===== config.mk =====
export PLATFORM = ihp-sg13g2
export DESIGN_NAME = sorting_unit
export DESIGN_NICKNAME = d
export VERILOG_FILES = /design/src/rtl/sorting_pkg.sv /design/src/rtl/sorting_cas.sv /design/src/rtl/sorting_unit.sv
export SDC_FILE = /design/constraint.sdc
export NUM_CORES = 1
export LEC_CHECK = 0
export ABC_AREA = 1
export BUFFER_PORTS_ARGS = -buffer_cell sg13g2_buf_4
export CORE_ASPECT_RATIO = 1.4
export CORE_UTILIZATION = 40
export CTS_BUF_LIST = sg13g2_buf_8
export DETAILED_ROUTE_END_ITERATION = 12
export PLACE_DENSITY_LB_ADDON = 0.08
export SYNTH_ARGS = -nofsm -noshare
export SYNTH_HDL_FRONTEND = slang
export SYNTH_SLANG_ARGS = --single-unit

===== constraint.sdc =====
create_clock -name clk_i -period 1.4 [get_ports clk_i]
set_input_delay 0.07 -clock clk_i [delete_from_list [all_inputs] [get_ports clk_i]]
set_output_delay 0.07 -clock clk_i [all_outputs]
set_load 0.02 [all_outputs]

===== src/rtl/sorting_pkg.sv =====
`default_nettype none
// ============================================================================
//  Module      : sorting_pkg
//  Description : Shared types and helpers for the packet sorting unit.
//  Revision    : 1.0 - initial release
// ============================================================================
package sorting_pkg;

    // Controller states, encoded in two bits.
    typedef enum logic [1:0] {
        IDLE    = 2'd0,
        RECEIVE = 2'd1,
        SORT    = 2'd2,
        OUTPUT  = 2'd3
    } state_t;

    // Maximum packet length (MAX_LEN) for a given address width.
    function automatic int max_len(input int awidth);
        return 1 << awidth;
    endfunction

endpackage
`default_nettype wire


===== src/rtl/sorting_cas.sv =====
`default_nettype none
// ============================================================================
//  Module      : sorting_cas
//  Description : Unsigned compare-and-swap cell. When enabled, the smaller of
//                the two words leaves on lo_o and the larger on hi_o; when
//                disabled both words pass straight through.
//  Revision    : 1.0 - initial release
// ============================================================================
module sorting_cas #(
    parameter int DWIDTH = 8
) (
    input  logic [DWIDTH-1:0] a_i,
    input  logic [DWIDTH-1:0] b_i,
    input  logic              en_i,
    output logic [DWIDTH-1:0] lo_o,
    output logic [DWIDTH-1:0] hi_o
);

    logic swap;

    assign swap = en_i && (a_i > b_i);
    assign lo_o = swap ? b_i : a_i;
    assign hi_o = swap ? a_i : b_i;

endmodule
`default_nettype wire


===== src/rtl/sorting_unit.sv =====
`default_nettype none
// ============================================================================
//  Module      : sorting_unit
//  Description : Captures one framed packet of up to 2**AWIDTH words, sorts it
//                ascending with an odd-even transposition network over
//                2**AWIDTH cycles, then replays it as a framed stream.
//  Revision    : 1.0 - initial release
// ============================================================================
module sorting_unit
    import sorting_pkg::*;
#(
    parameter int DWIDTH = 8,
    parameter int AWIDTH = 3
) (
    input  logic              clk_i,
    input  logic              srst_i,
    input  logic [DWIDTH-1:0] data_i,
    input  logic              sop_i,
    input  logic              eop_i,
    input  logic              val_i,
    output logic [DWIDTH-1:0] data_o,
    output logic              sop_o,
    output logic              eop_o,
    output logic              val_o,
    output logic              busy_o
);

    localparam int              MAX_LEN  = max_len(AWIDTH);
    localparam logic [AWIDTH:0] LAST_IDX = (AWIDTH+1)'(MAX_LEN - 1);
    localparam logic [AWIDTH:0] CNT_ONE  = (AWIDTH+1)'(1);

    state_t            state_q;
    logic [AWIDTH:0]   cnt_q;
    // Sort round number in SORT; index of the next word to emit in OUTPUT.
    logic [AWIDTH:0]   step_q;
    logic [DWIDTH-1:0] mem_q    [MAX_LEN];
    logic [DWIDTH-1:0] sorted_d [MAX_LEN];
    logic [DWIDTH-1:0] data_q;
    logic              sop_q;
    logic              eop_q;
    logic              val_q;
    logic              busy_q;

    logic [MAX_LEN-2:0] cas_en;
    logic [DWIDTH-1:0]  cas_lo [MAX_LEN-1];
    logic [DWIDTH-1:0]  cas_hi [MAX_LEN-1];

    // One cell per adjacent pair; even rounds use even-based pairs, odd rounds
    // odd-based pairs, and pairs reaching past the packet end stay untouched.
    generate
        for (genvar k = 0; k < MAX_LEN - 1; k++) begin : g_cas
            localparam logic            PAIR_PARITY = 1'(k % 2);
            localparam logic [AWIDTH:0] HI_IDX      = (AWIDTH+1)'(k + 1);

            assign cas_en[k] = (step_q[0] == PAIR_PARITY) && (HI_IDX < cnt_q);

            sorting_cas #(
                .DWIDTH (DWIDTH)
            ) u_cas (
                .a_i  (mem_q[k]),
                .b_i  (mem_q[k+1]),
                .en_i (cas_en[k]),
                .lo_o (cas_lo[k]),
                .hi_o (cas_hi[k])
            );
        end

        // Pairs active in one round are disjoint, so each entry is fed by at
        // most one cell: as the upper member of pair i-1 or lower of pair i.
        for (genvar i = 0; i < MAX_LEN; i++) begin : g_sel
            if (i == 0) begin : g_first
                assign sorted_d[i] = cas_en[i] ? cas_lo[i] : mem_q[i];
            end else if (i == MAX_LEN - 1) begin : g_last
                assign sorted_d[i] = cas_en[i-1] ? cas_hi[i-1] : mem_q[i];
            end else begin : g_mid
                assign sorted_d[i] = cas_en[i-1] ? cas_hi[i-1] :
                                     cas_en[i]   ? cas_lo[i]   : mem_q[i];
            end
        end
    endgenerate

    // Controller: capture, sort rounds, replay and all registered outputs.
    always_ff @(posedge clk_i) begin
        if (srst_i) begin
            state_q <= IDLE;
            cnt_q   <= '0;
            step_q  <= '0;
            data_q  <= '0;
            sop_q   <= 1'b0;
            eop_q   <= 1'b0;
            val_q   <= 1'b0;
            busy_q  <= 1'b0;
        end else begin
            case (state_q)
                IDLE: begin
                    if (val_i && sop_i) begin
                        mem_q[0] <= data_i;
                        cnt_q    <= CNT_ONE;
                        step_q   <= '0;
                        if (eop_i) begin
                            state_q <= SORT;
                            busy_q  <= 1'b1;
                        end else begin
                            state_q <= RECEIVE;
                        end
                    end
                end

                RECEIVE: begin
                    if (val_i) begin
                        if (sop_i && !eop_i) begin
                            mem_q[0] <= data_i;
                            cnt_q    <= CNT_ONE;
                        end else begin
                            mem_q[cnt_q[AWIDTH-1:0]] <= data_i;
                            cnt_q <= cnt_q + CNT_ONE;
                            // Filling the last slot closes the packet.
                            if (eop_i || (cnt_q == LAST_IDX)) begin
                                state_q <= SORT;
                                busy_q  <= 1'b1;
                                step_q  <= '0;
                            end
                        end
                    end
                end

                SORT: begin
                    for (int i = 0; i < MAX_LEN; i++) begin
                        mem_q[i] <= sorted_d[i];
                    end
                    step_q <= step_q + CNT_ONE;
                    if (step_q == LAST_IDX) begin
                        // Entry 0 is taken from the final round's result.
                        state_q <= OUTPUT;
                        data_q  <= sorted_d[0];
                        sop_q   <= 1'b1;
                        eop_q   <= (cnt_q == CNT_ONE);
                        val_q   <= 1'b1;
                        step_q  <= CNT_ONE;
                    end
                end

                OUTPUT: begin
                    if (step_q == cnt_q) begin
                        state_q <= IDLE;
                        step_q  <= '0;
                        sop_q   <= 1'b0;
                        eop_q   <= 1'b0;
                        val_q   <= 1'b0;
                        busy_q  <= 1'b0;
                    end else begin
                        data_q <= mem_q[step_q[AWIDTH-1:0]];
                        sop_q  <= 1'b0;
                        eop_q  <= (step_q == (cnt_q - CNT_ONE));
                        step_q <= step_q + CNT_ONE;
                    end
                end

                default: state_q <= IDLE;
            endcase
        end
    end

    assign data_o = data_q;
    assign sop_o  = sop_q;
    assign eop_o  = eop_q;
    assign val_o  = val_q;
    assign busy_o = busy_q;

endmodule
`default_nettype wire


* Yosys cells after proc, flatten, opt, wreduce, memory -nomap -nowiden
Memories as Yosys holds them, arrays and structs flattened. A register that Yosys moved wholly into a read port is not among the register bits. Index checks and enable logic that the tools add are counted.
Storage, ports and cells: memories 1, memory bits (writable) 64, word-level logic and storage cells 162, flip-flop bits (word level) 22, input bits 13
Memories:
- mem_q | words 8, bits a word 8, read ports 9, clocked after Yosys merged registers in 1, wr ports 8, line sorting_unit.sv:36 | logic [DWIDTH-1:0] mem_q [MAX_LEN];
Cells by class: muxes and demuxes 87, add/subtract/negate cells 3, eq/ne operators 16, $lt $le $gt $ge 14, reductions and logical operators 30, bitwise gates (word level) 3
Operators by type and width (number):
- two-way mux 8 bit | 33
- > comparator 8 bit | 7
- two-way mux 4 bit | 9
- two-way mux 1 bit | 27
- logical AND 1 bit | 16
- less-than comparator 3 x 4 -> 1 bit, first input constant | 4
- != test 2 bit, second input constant | 8
- case mux 4 bit (4 select lines) | 1
- case mux 8 bit (2 select lines) | 1
- two-way mux 2 bit | 7
- two-way mux 3 bit | 3
- AND reduction 3 bit | 3
- adder 4 x 1 -> 4 bit, second input constant | 2
- equality test 4 x 3 -> 1 bit, second input constant | 2
- equality test 4 bit | 2
- less-than comparator 2 x 4 -> 1 bit, first input constant | 2
- case mux 2 bit (4 select lines) | 1
- case mux 4 bit (2 select lines) | 1
- OR reduction 8 bit | 1
- AND reduction 7 bit | 1
- case mux 1 bit (2 select lines) | 3
- AND reduction 6 bit | 1
- equality test 2 bit, second input constant | 2
- equality test 4 x 1 -> 1 bit, second input constant | 1
- other kinds (13) | 15

* Depth between registers and ports, before layout
Gate-level depths: netlist of the first run.
depth in word-level cells 10, depth in mapped cells 16

* By module
A second synthesis of the first run with hierarchy kept.
Unflattened totals: cell total of the unflattened synthesis 1586, area, all modules 17626.6 sq um
Modules (own cells, without submodules):
- sorting_unit | instances 1, seq. area each 4360.0 sq um, cells an instance 865, area an instance 11174.6 sq um
- sorting_cas | instances 7, seq. area each 0.0 sq um, cells an instance 103, area an instance 921.7 sq um

* Worst setup path before layout of the first run
OpenSTA, ideal clock, no wires.
path type register to register, start register cnt_q[3], end memory mem_q[5][6], cell stages (with the launch flop) 16, setup slack 101 ps, buffers on the path 5, clock period less this slack 1299 ps, library setup time 126 ps, arrival time 1173 ps, cells stage by stage dfrbpq_1 > buf_8 > nor2_2 > nor2_2 > buf_8 > inv_1 > a21oi_1 > buf_4 > nand2_1 > a21oi_1 > nand2_1 > buf_8 > nand2_2 > buf_8 > nand2_1 > o21ai_1
RTL lines:
- start: declaration | line sorting_unit.sv:33 | logic [AWIDTH:0] cnt_q;
- start signal: assignment | line sorting_unit.sv:116 | cnt_q <= cnt_q + CNT_ONE;
- end: declaration | line sorting_unit.sv:36

==> flow_summary_export.csv, run 1 <==
group,metric,value,unit
status,outcome,"complete, but fails checks",
status,violations,"fanout limit",
setup_path,endpoint_kind,"flip-flop",
layout,layout.nets,1469,
layout,final_core_util,48.8,%
grt,grt_pass1_vias,8328,
clocking,clock_sinks,89,
floorplanning,design.die.area,48900,sq um
yosys,synthDistinctLibCells,32,
detailed_routing,drt_iter0_drc,690,
yosys,yosys_warnings,1,
layout,area_delta_synth_final,19.2,%
detailed_routing,vias,8628,
detailed_routing,dr_wl_metal4,2830,um
yosys,synth_area_leaders,"dfrbpq_1, nand2_1, o21ai_1",
setup_path,critPathArrivalTime,1.47,ns
layout,drive_above_1_share,16.0,%
setup_path,critical_path.max_stage_delay,0.36,ns
sta,slew_viol_final,0,
yosys,syn_area,13800,sq um
worst_hold_path,hp-class,"input pin to flip-flop",
sta,period_share,96.8,%
yosys,syn_inst,1178,
grt,grt-ovfl-total,0,
pwr,power_density,607,nW/um^2
detailed_routing,viasPerCell,5.91,
clocking,numCtsBuffers,17,
setup_path,path_buf_inv,4,
placed_design,dp_hpwl,30300,um
floorplanning,tap_cells,0,
detailed_routing,drtAntennaViolNets,0,
yosys,synth_top_area_cell,"dfrbpq_1",
layout,antenna_cells,0,
sta,setup_viol,0,
sta,whs,0.100,ns
clocking,cts_tree,"done",
yosys,synth_top_area_share,31.6,%
setup_path,cp_max_fo,7,
layout,fill_cells,2206,
detailed_routing,metal3_length,15400,um
detailed_routing,wl_per_cell,25.6,um
sta,finClkSkew,0.00549,ns
floorplanning,die_h,255,um
yosys,synth.most_common_cell,"nand2_1",
pwr,vdd_drop_max,11.2,mV
placed_design,routabilityCongestion,0.575,
setup_path,path_cells,"dlygate4sd3_1, buf_4, nor2_1, nand2_2, buf_1, nor4_2, buf_1, a21oi_1, nand2_1, nand2_1",
yosys,synthTopCellsByCount,"nand2_1, o21ai_1, nor2_1",
placed_design,port_buffers,24,
floorplanning,rows,57,
grt,antenna_found_initial,0,
grt,grt_max_degree,17,
yosys,syn-mean-instance-area,11.7,sq um
setup_path,worstSetupStartpointType,"input pin",
detailed_routing,dr.pass1.iters,4,
floorplanning,die_x,192,um
clocking,clock_latency,0.24,ns
setup_path,critPathSlowestCell,"dlygate4sd3_1",
yosys,ys.flop_type,"dfrbpq_1",
detailed_routing,wl,37400,um
sta,slew_headroom,91.9,%
sta,finalSetupTns,0,ns
setup_path,cp_top_family,"buffers and inverters",
sta,worst_pin_slew,0.204,ns
clocking,cts_root_buf,"buf_8",
floorplanning,start_util,41.0,%
clocking,path_clk_slew,0.03,ns
clocking,cts-htree-levels,4,
yosys,seq_area_frac_synth,31.6,%
detailed_routing,metal2_length,19100,um
clocking,cts_max_path_buffers,2,
setup_path,required,1.52,ns
flow_run,maxCapViolCount,0,
grt,grt_usage,10.3,%
pwr,p_leak,1.13,uW
sta,finalHoldViolCount,0,
floorplanning,core,33700,sq um
sta,drv_fanout,1,
yosys,ys_ff_latch,89,
detailed_routing,route.detailed.drc,0,
grt,grt_pass1_wl,56300,um
floorplanning,io_pins,25,
setup_path,critical_path_class,"input pin to flip-flop",
sta,fmax,0.738,GHz
sta,layout_min_cycle_time,1.35,ns
sta,rsz0062_at_grt,"true",
-- cells in the final DEF, fill, tap and decap left out, types with 43 or more instances in the layout --
cell and instances:
buf_1 171, o21ai_1 161, inv_1 108, tiehi 89, a21oi_1 109, dfrbpq_1 60, nand2_1 259, nor2_1 113
buf_4 43, nand3_1 43
-- worst min-delay path, cell delays in order --
cell	delay, ns
buf_4	0.07
nand2_1	0.04
o21ai_1	0.04
nand2_1	0.04
nand2_1	0.04
-- final cells by class --
cell class                 instances  area, sq um  area share (%)
inverter                         129          775            4.71
multi-input combinational        868         7680            46.6
clock buffer                      17          401            2.44
clock inverter                     7         38.1           0.231
sequential                        89         4410            26.8
timing repair buffer             262         2510            15.3
tie                               89          646            3.92
-- cells by family (layout without fill, tap and decap cells) --
family                    Yosys count  count (layout)  synth area share (%)
DFF                                89              89                  31.6
xor gates and xnor gates           18              18                  1.89
buffers and inverters             220             415                  14.2
AOI/OAI and AO/OA                 309             309                  21.1
other                               1              89                0.0526
and+or+nand+nor                   541             541                  31.3
-- worst paths after layout --
path	start	endpoint	slack, ns	cells past startpoint
worst max-delay path	srst_i	mem_q[4][1]$_DFFE_PP_	0.05	10
worst min-delay path	data_i[1]	mem_q[3][1]$_DFFE_PP_	0.10	5
worst max register to register	mem_q[1][2]$_DFFE_PP_	mem_q[1][2]$_DFFE_PP_	0.07	13
worst min register to register	busy_o$_SDFFE_PP0P_	busy_o$_SDFFE_PP0P_	0.29	2
-- state kept, by name, indices dropped and copies added (netlist names), named ones only --
signal	flops
val_o	1
sop_o	1
data_o	8
cnt_q	4
mem_q	64
state_q	2
eop_o	1
busy_o	1
step_q	4
-- layer usage --
layer / vias up / track usage (%)
Metal5: - / 0
Metal2: 3914 / 26.2
Metal4: 2 / 0.679
Metal1: 4363 / -
Metal3: 349 / 15.4
-- stage by stage --
| step | std cells | power (uW) | worst slack [ns] | cell area (sq um) |
|---|---|---|---|---|
| 6_report | 1461 | 9990 | 0.0452 | 16500 |
| 5_1_grt | 1461 | 10600 | -0.0499 | 16500 |
| 4_1_cts | 1433 | 9770 | 0.0108 | 15800 |
| 3_5_place_dp | 1405 | 8080 | -0.0338 | 15300 |
| 3_3_place_gp | 1405 | 8090 | -0.0270 | 15300 |
| 2_1_floorplan | 1266 | 7000 | 0.101 | 14400 |
-- where the power goes --
part	switching (uW)	internal, uW
clock network	738	901
registers	437	4330
logic	2180	1410
total	3350	6630
-- timing repair --
action / CTS / global route
hold endpoints to repair: 3 / 0
resized for setup: 6 / 116
pin swaps: 1 / 31
hold buffers: 1 / 0
endpoints found under the setup margin: 21 / 75
setup buffers: 3 / 29
Note: power is estimated with default switching activity, not from simulation.
==> run 2: changes to the inputs <==
==> constraint.sdc (replaced) <==
create_clock -name clk_i -period 1.2 [get_ports clk_i]
set_input_delay 0.06 -clock clk_i [delete_from_list [all_inputs] [get_ports clk_i]]
set_output_delay 0.06 -clock clk_i [all_outputs]
set_load 0.005 [all_outputs]
==> flow_summary_export.csv, run 2 (synthesis gave the netlist of run 1 again) <==
group,metric,value,unit
status,outcome,"complete, but fails checks",
status,violations,"fanout limit, setup timing",
layout,largest-register,"mem_q",
flow_run,maxCapViolCount,0,
setup_path,path_cells,"nor2_2, a21oi_1, nand3_1, buf_1, nor2b_1, nor2_1, nand2_1, nand2_2, nand3_1, nand3_1, buf_8, nand2_2, nand2_2",
pwr,p_sw_share,33.5,%
layout,layout_common_cells,"buf_1, nand2_1, o21ai_1",
sta,setup_slack,-0.144,ns
setup_path,critical_path_class,"flip-flop to flip-flop",
placed_design,routabilityCongestion,0.527,
layout,seqCellArea,4400,sq um
floorplanning,core,33700,sq um
sta,finalHoldViolCount,0,
sta,drv_fanout,1,
layout,largest_reg_flops,64,
layout,drive_above_1_share,23.1,%
layout,final_common_cell,"buf_1",
clocking,cts_tree,"done",
setup_path,cp_max_fo,8,
floorplanning,io_pins,25,
setup_path,rr_startpoint,"mem_q[6][7]$_DFFE_PP_",
setup_path,r2r_cells,13,
sta,layout_min_cycle_time,1.34,ns
placed_design,dp_hpwl,32800,um
setup_path,required,1.31,ns
grt,grt_usage,11.1,%
layout,layout.nets,1671,
floorplanning,die_h,255,um
layout,area_delta_synth_final,36.2,%
sta,slew_headroom,90.7,%
clocking,clock_latency,0.24,ns
pwr,vdd_drop_max,18.4,mV
detailed_routing,viasPerCell,5.63,
pwr,p_comb_share,41.2,%
detailed_routing,wl,40100,um
placed_design,port_buffers,24,
detailed_routing,drtAntennaViolNets,0,
pwr,p_clk_share,15.3,%
sta,rsz0062_at_grt,"true",
placed_design,dp_cells,1603,
pwr,power_switching,4240,uW
setup_path,reg2reg_slack,-0.14,ns
layout,fin_cells,1663,
detailed_routing,dr.pass1.iters,5,
setup_path,crit_end,"mem_q[6][3]$_DFFE_PP_",
grt,grt_pass1_vias,8888,
floorplanning,die_x,192,um
clocking,clock_sinks,89,
floorplanning,tap_cells,0,
worst_hold_path,hp-class,"input pin to flip-flop",
pwr,power.total,12600,uW
sta,period_share,112,%
grt,grt-ovfl-total,0,
clocking,cts_root_buf,"buf_8",
grt,antenna_found_initial,0,
detailed_routing,drt_iter0_drc,772,
sta,fmax,0.744,GHz
pwr,intPower,8400,uW
detailed_routing,vias,9362,
grt,grt_max_degree,17,
clocking,numCtsBuffers,17,
clocking,cts-htree-levels,4,
sta,setup_viol,75,
setup_path,critPathLaunch,"mem_q[6][7]$_DFFE_PP_",
setup_path,timing.rr.end,"mem_q[6][3]$_DFFE_PP_",
floorplanning,start_util,41.0,%
clocking,cts_max_path_buffers,2,
setup_path,endpoint_kind,"flip-flop",
grt,grt_pass1_wl,60600,um
layout,fill_cells,2144,
pwr,power_frac_seq,43.5,%
layout,antenna_cells,0,
pwr,power_density,672,nW/um^2
floorplanning,rows,57,
detailed_routing,route.detailed.drc,0,
setup_path,critPathSlowestCell,"dfrbpq_2",
pwr,p_leak,1.01,uW
sta,whs,0.0674,ns
setup_path,critPathArrivalTime,1.46,ns
sta,slew_viol_final,0,
sta,finClkSkew,0.00467,ns
setup_path,critical_path.max_stage_delay,0.22,ns
layout,multiInputGateArea,8040,sq um
setup_path,worstSetupStartpointType,"flip-flop",
clocking,path_clk_slew,0.03,ns
floorplanning,design.die.area,48900,sq um
sta,worst_pin_slew,0.234,ns
detailed_routing,wl_per_cell,24.1,um
==> run 2: routing by layer <==
metal / GRT usage (%) / part of all wire [%] / wire [um]
Metal4: 0.652 / 8.5 / 3410
Metal5: 0 / 0.072 / 29
Metal2: 29.8 / 54 / 21500
Metal3: 15.5 / 38 / 15200
==> run 2: critical path, delay by kind of cell, from the launching register on <==
kind,cells,cell delay [ns]
simple gates,10,0.71
buf+inv,2,0.22
compound gates,1,0.07
flops,1,0.22
==> run 2: timing repair <==
item	in CTS	in global routing
cloned	0	0
gates resized for setup	113	91
pin swaps	43	47
setup endpoints to repair	76	84
hold buffers	0	0
setup buffers	25	15
==> run 2: final cells by class <==
cell class,instances,share of cell area (%)
multi-input combinational,868,42.7
inverter,129,4.26
clock inverter,7,0.203
clock buffer,17,2.13
sequential,89,23.4
tie,89,3.43
timing repair buffer,464,23.8
==> run 2: power groups by stage <==
stage	registers [uW]	clock network, uW	logic [uW]
after floorplan	5260	0	2920
after global placement	5490	0	4650
after detailed placement	5500	0	4690
after CTS	5490	1960	4980
after global routing	5570	2080	5830
final	5500	1930	5210
==> run 2: worst min path at each step <==
| stage | startpoint | end | slack [ns] | cells after the start |
|---|---|---|---|---|
| 3_3_place_gp | busy_o$_SDFFE_PP0P_ | busy_o$_SDFFE_PP0P_ | 0.28 | 2 |
| 6_report | srst_i | cnt_q[1]$_SDFFE_PP0P_ | 0.07 | 3 |
| 4_1_cts | srst_i | cnt_q[1]$_SDFFE_PP0P_ | 0.04 | 3 |
| 2_1_floorplan | busy_o$_SDFFE_PP0P_ | busy_o | 0.22 | 0 |
| 5_1_grt | srst_i | cnt_q[1]$_SDFFE_PP0P_ | 0.04 | 3 |
| 3_5_place_dp | busy_o$_SDFFE_PP0P_ | busy_o$_SDFFE_PP0P_ | 0.28 | 2 |
==> run 2: metrics by stage <==
step / instance area, sq um / setup TNS (ns) / setup slack, ns / utilization, %
2_1_floorplan: 14600 / -0.629 / -0.0252 / -
4_1_cts: 18300 / -6.02 / -0.142 / 54.3
3_3_place_gp: 17200 / -8.92 / -0.207 / 51.0
6_report: 18800 / -6.67 / -0.144 / 55.8
3_5_place_dp: 17200 / -10.48 / -0.232 / 51.0
5_1_grt: 18800 / -14.36 / -0.245 / 55.8
==> run 3: changes to the inputs <==
- CORE_UTILIZATION: 40 -> 54
- SYNTH_HIERARCHICAL: unset -> 1
==> flow_summary_export.csv, run 3 <==
group,metric,value,unit
yosys,yosys_warnings,10,
layout,layout_common_cells,"buf_1, nand2_2, nand2_1",
detailed_routing,dr.pass1.iters,5,
pwr,vdd_drop_max,15.1,mV
detailed_routing,vias,11770,
floorplanning,rows,56,
detailed_routing,wl_per_cell,21.9,um
floorplanning,design.die.area,46700,sq um
sta,drv_fanout,1,
setup_path,reg2reg_slack,-0.28,ns
yosys,syn_inst,1586,
sta,slew_headroom,90.5,%
layout,area_delta_synth_final,33.1,%
layout,fin_cells,2107,
grt,grt_max_degree,17,
clocking,path_clk_slew,0.03,ns
layout,multiInputGateArea,12000,sq um
worst_hold_path,whs_path_depth,3,
detailed_routing,route.detailed.drc,0,
setup_path,required,1.32,ns
grt,grt_usage,12.8,%
layout,drive_above_1_share,33.3,%
sta,slew_viol_final,0,
flow_run,maxCapViolCount,0,
sta,worst_pin_slew,0.238,ns
layout,layout.nets,2107,
yosys,syn-mean-instance-area,11.1,sq um
grt,grt_pass1_wl,69500,um
sta,setup_slack,-0.285,ns
layout,final_common_cell,"buf_1",
placed_design,dp_cells,2010,
setup_path,worstSetupStartpointType,"flip-flop",
clocking,cts_root_buf,"buf_8",
grt,antenna_found_initial,0,
status,outcome,"complete, but fails checks",
sta,finalHoldViolCount,0,
layout,antenna_cells,0,
worst_hold_path,min-delay-start,"data_i[5]",
yosys,syn_area,17600,sq um
floorplanning,core,32200,sq um
yosys,synthTopCellsByCount,"nand2_1, nand2_2, nand3_1",
floorplanning,die_x,188,um
sta,setup_viol,72,
yosys,synth_top_area_cell,"dfrbpq_1",
yosys,synth_area_leaders,"dfrbpq_1, nand2_1, nand2_2",
pwr,power_density,574,nW/um^2
setup_path,cp_top_family,"simple AND/OR/NAND/NOR gates",
setup_path,path_cells,"buf_8, nand2b_1, nand2_2, nor2_2, buf_2, nand2_2, nor2_2, nor2b_2, nand2_2, buf_8, buf_2, nand2_2, nand2_2, o21ai_1, nand2_1, nand3_1, o21ai_1",
yosys,synth.most_common_cell,"nand2_1",
yosys,seq_area_frac_synth,24.7,%
clocking,clock_sinks,89,
layout,fill_cells,1686,
sta,period_share,124,%
clocking,cts_max_path_buffers,2,
detailed_routing,drtAntennaViolNets,0,
floorplanning,start_util,54.7,%
clocking,clock_latency,0.24,ns
setup_path,rr_startpoint,"mem_q[3][5]$_DFFE_PP_",
layout,seqCellArea,4460,sq um
placed_design,port_buffers,24,
setup_path,cp_max_fo,7,
clocking,numCtsBuffers,17,
floorplanning,die_h,249,um
detailed_routing,drt_iter0_drc,968,
yosys,ys.flop_type,"dfrbpq_1",
grt,grt_pass1_vias,10712,
yosys,ys_ff_latch,89,
setup_path,critPathArrivalTime,1.60,ns
detailed_routing,viasPerCell,5.59,
placed_design,dp_hpwl,35800,um
placed_design,routabilityCongestion,0.511,
layout,largest_reg_flops,64,
pwr,p_leak,0.699,uW
setup_path,cp_common_cell,"nand2_2",
yosys,synthDistinctLibCells,32,
setup_path,critPathSlowestCell,"dfrbpq_2",
sta,finalSetupTns,-15.50,ns
clocking,cts-htree-levels,4,
floorplanning,io_pins,25,
setup_path,path_buf_inv,4,
setup_path,timing.rr.end,"mem_q[2][6]$_DFFE_PP_",
sta,finClkSkew,0.00647,ns
status,violations,"fanout limit, setup timing",
worst_hold_path,hp-class,"input pin to flip-flop",
detailed_routing,wl,46100,um
yosys,synth_top_area_share,24.7,%
floorplanning,tap_cells,0,
grt,grt-ovfl-total,0,
setup_path,critical_path_class,"flip-flop to flip-flop",
setup_path,r2r_cells,17,
layout,largest-register,"mem_q",
sta,rsz0062_at_grt,"true",
sta,layout_min_cycle_time,1.48,ns
sta,fmax,0.674,GHz
clocking,cts_tree,"done",
worst_hold_path,min_to,"mem_q[3][5]$_DFFE_PP_",
setup_path,critical_path.max_stage_delay,0.20,ns
setup_path,endpoint_kind,"flip-flop",
-- run 3: cell types whose count changed after synthesis, moves of 28 or more --
cell and delta:
nand2_2 +186, nor2b_1 +39, nand3_1 +133, nand4_1 -28, nor2_2 +37, o21ai_1 -34, nand2b_1 +41, nand2_1 +95
-- run 3: worst min-delay path: cells and delay by family --
kind          cells  cell delay (ns)
simple gates      2             0.11
buf+inv           1             0.06
-- run 3: worst max path at each step --
stage                                from                     to  slack [ns]  depth (start not counted)
global route        mem_q[6][5]$_DFFE_PP_  mem_q[5][4]$_DFFE_PP_       -0.39                         15
floorplan           cnt_q[0]$_SDFFE_PP0P_  mem_q[5][6]$_DFFE_PP_       -0.35                         17
detailed placement  mem_q[3][3]$_DFFE_PP_  mem_q[3][7]$_DFFE_PP_       -0.35                         14
finish              mem_q[3][5]$_DFFE_PP_  mem_q[2][6]$_DFFE_PP_       -0.28                         17
CTS                 mem_q[4][2]$_DFFE_PP_  mem_q[4][1]$_DFFE_PP_       -0.23                         17
global placement    mem_q[4][5]$_DFFE_PP_  mem_q[4][1]$_DFFE_PP_       -0.29                         17
-- run 3: kinds of logic (layout without fill, tap and decap cells) --
| group | count (synthesis) | after routing | synth area share, % |
|---|---|---|---|
| AO/OA/AOI/OAI | 228 | 228 | 11.9 |
| XOR/XNOR | 7 | 7 | 0.576 |
| buffers and inverters | 225 | 658 | 11.1 |
| flip-flops | 89 | 89 | 24.7 |
| multiplexers | 5 | 5 | 0.515 |
| other | 1 | 89 | 0.0412 |
| AND/OR/NAND/NOR | 1031 | 1031 | 51.1 |
-- run 3: routing by layer --
metal	up-vias	wire length [um]	track usage (%)
Metal5	-	21	0
Metal4	4	4640	1.53
Metal3	512	16800	16.5
Metal2	5185	24600	35.7
Metal1	6069	-	-
-- run 3: power by group --
group	total [uW]	internal [uW]	switching, uW
sequential	5230	4770	454
clock	1960	1070	891
combinational	6280	2950	3330
total	13500	8800	4670
-- run 3: what timing repair did --
item                                    4_1_cts  5_1_grt
setup buffers                                34       32
endpoints found under the setup margin       83       85
hold endpoints to repair                      1        0
pin swaps                                    81      115
gates resized for setup                     139      187
hold buffers                                  1        0
-- run 3: per-stage QoR --
| stage | hold slack (ns) | utilization [%] | worst slack, ns | area (sq um) | total power (uW) |
|---|---|---|---|---|---|
| after global routing | 0.0217 | 72.8 | -0.386 | 23500 | 14200 |
| after global placement | 0.271 | 65.4 | -0.288 | 21100 | 10300 |
| after detailed placement | 0.266 | 65.4 | -0.354 | 21100 | 10400 |
| after CTS | 0.00571 | 69.5 | -0.231 | 22400 | 12700 |
| final | 0.0235 | 72.8 | -0.285 | 23500 | 13500 |
| after floorplan | 0.170 | - | -0.353 | 18400 | 8300 |
-- run 3: cell type report --
cell class              count  area share (%)
multi-input cells        1271            51.2
inverters                 152            4.00
clock buffers              17            1.71
tie cells                  89            2.75
repair buffers            474            21.0
clock inverters            15           0.348
flip-flops and latches     89            19.0
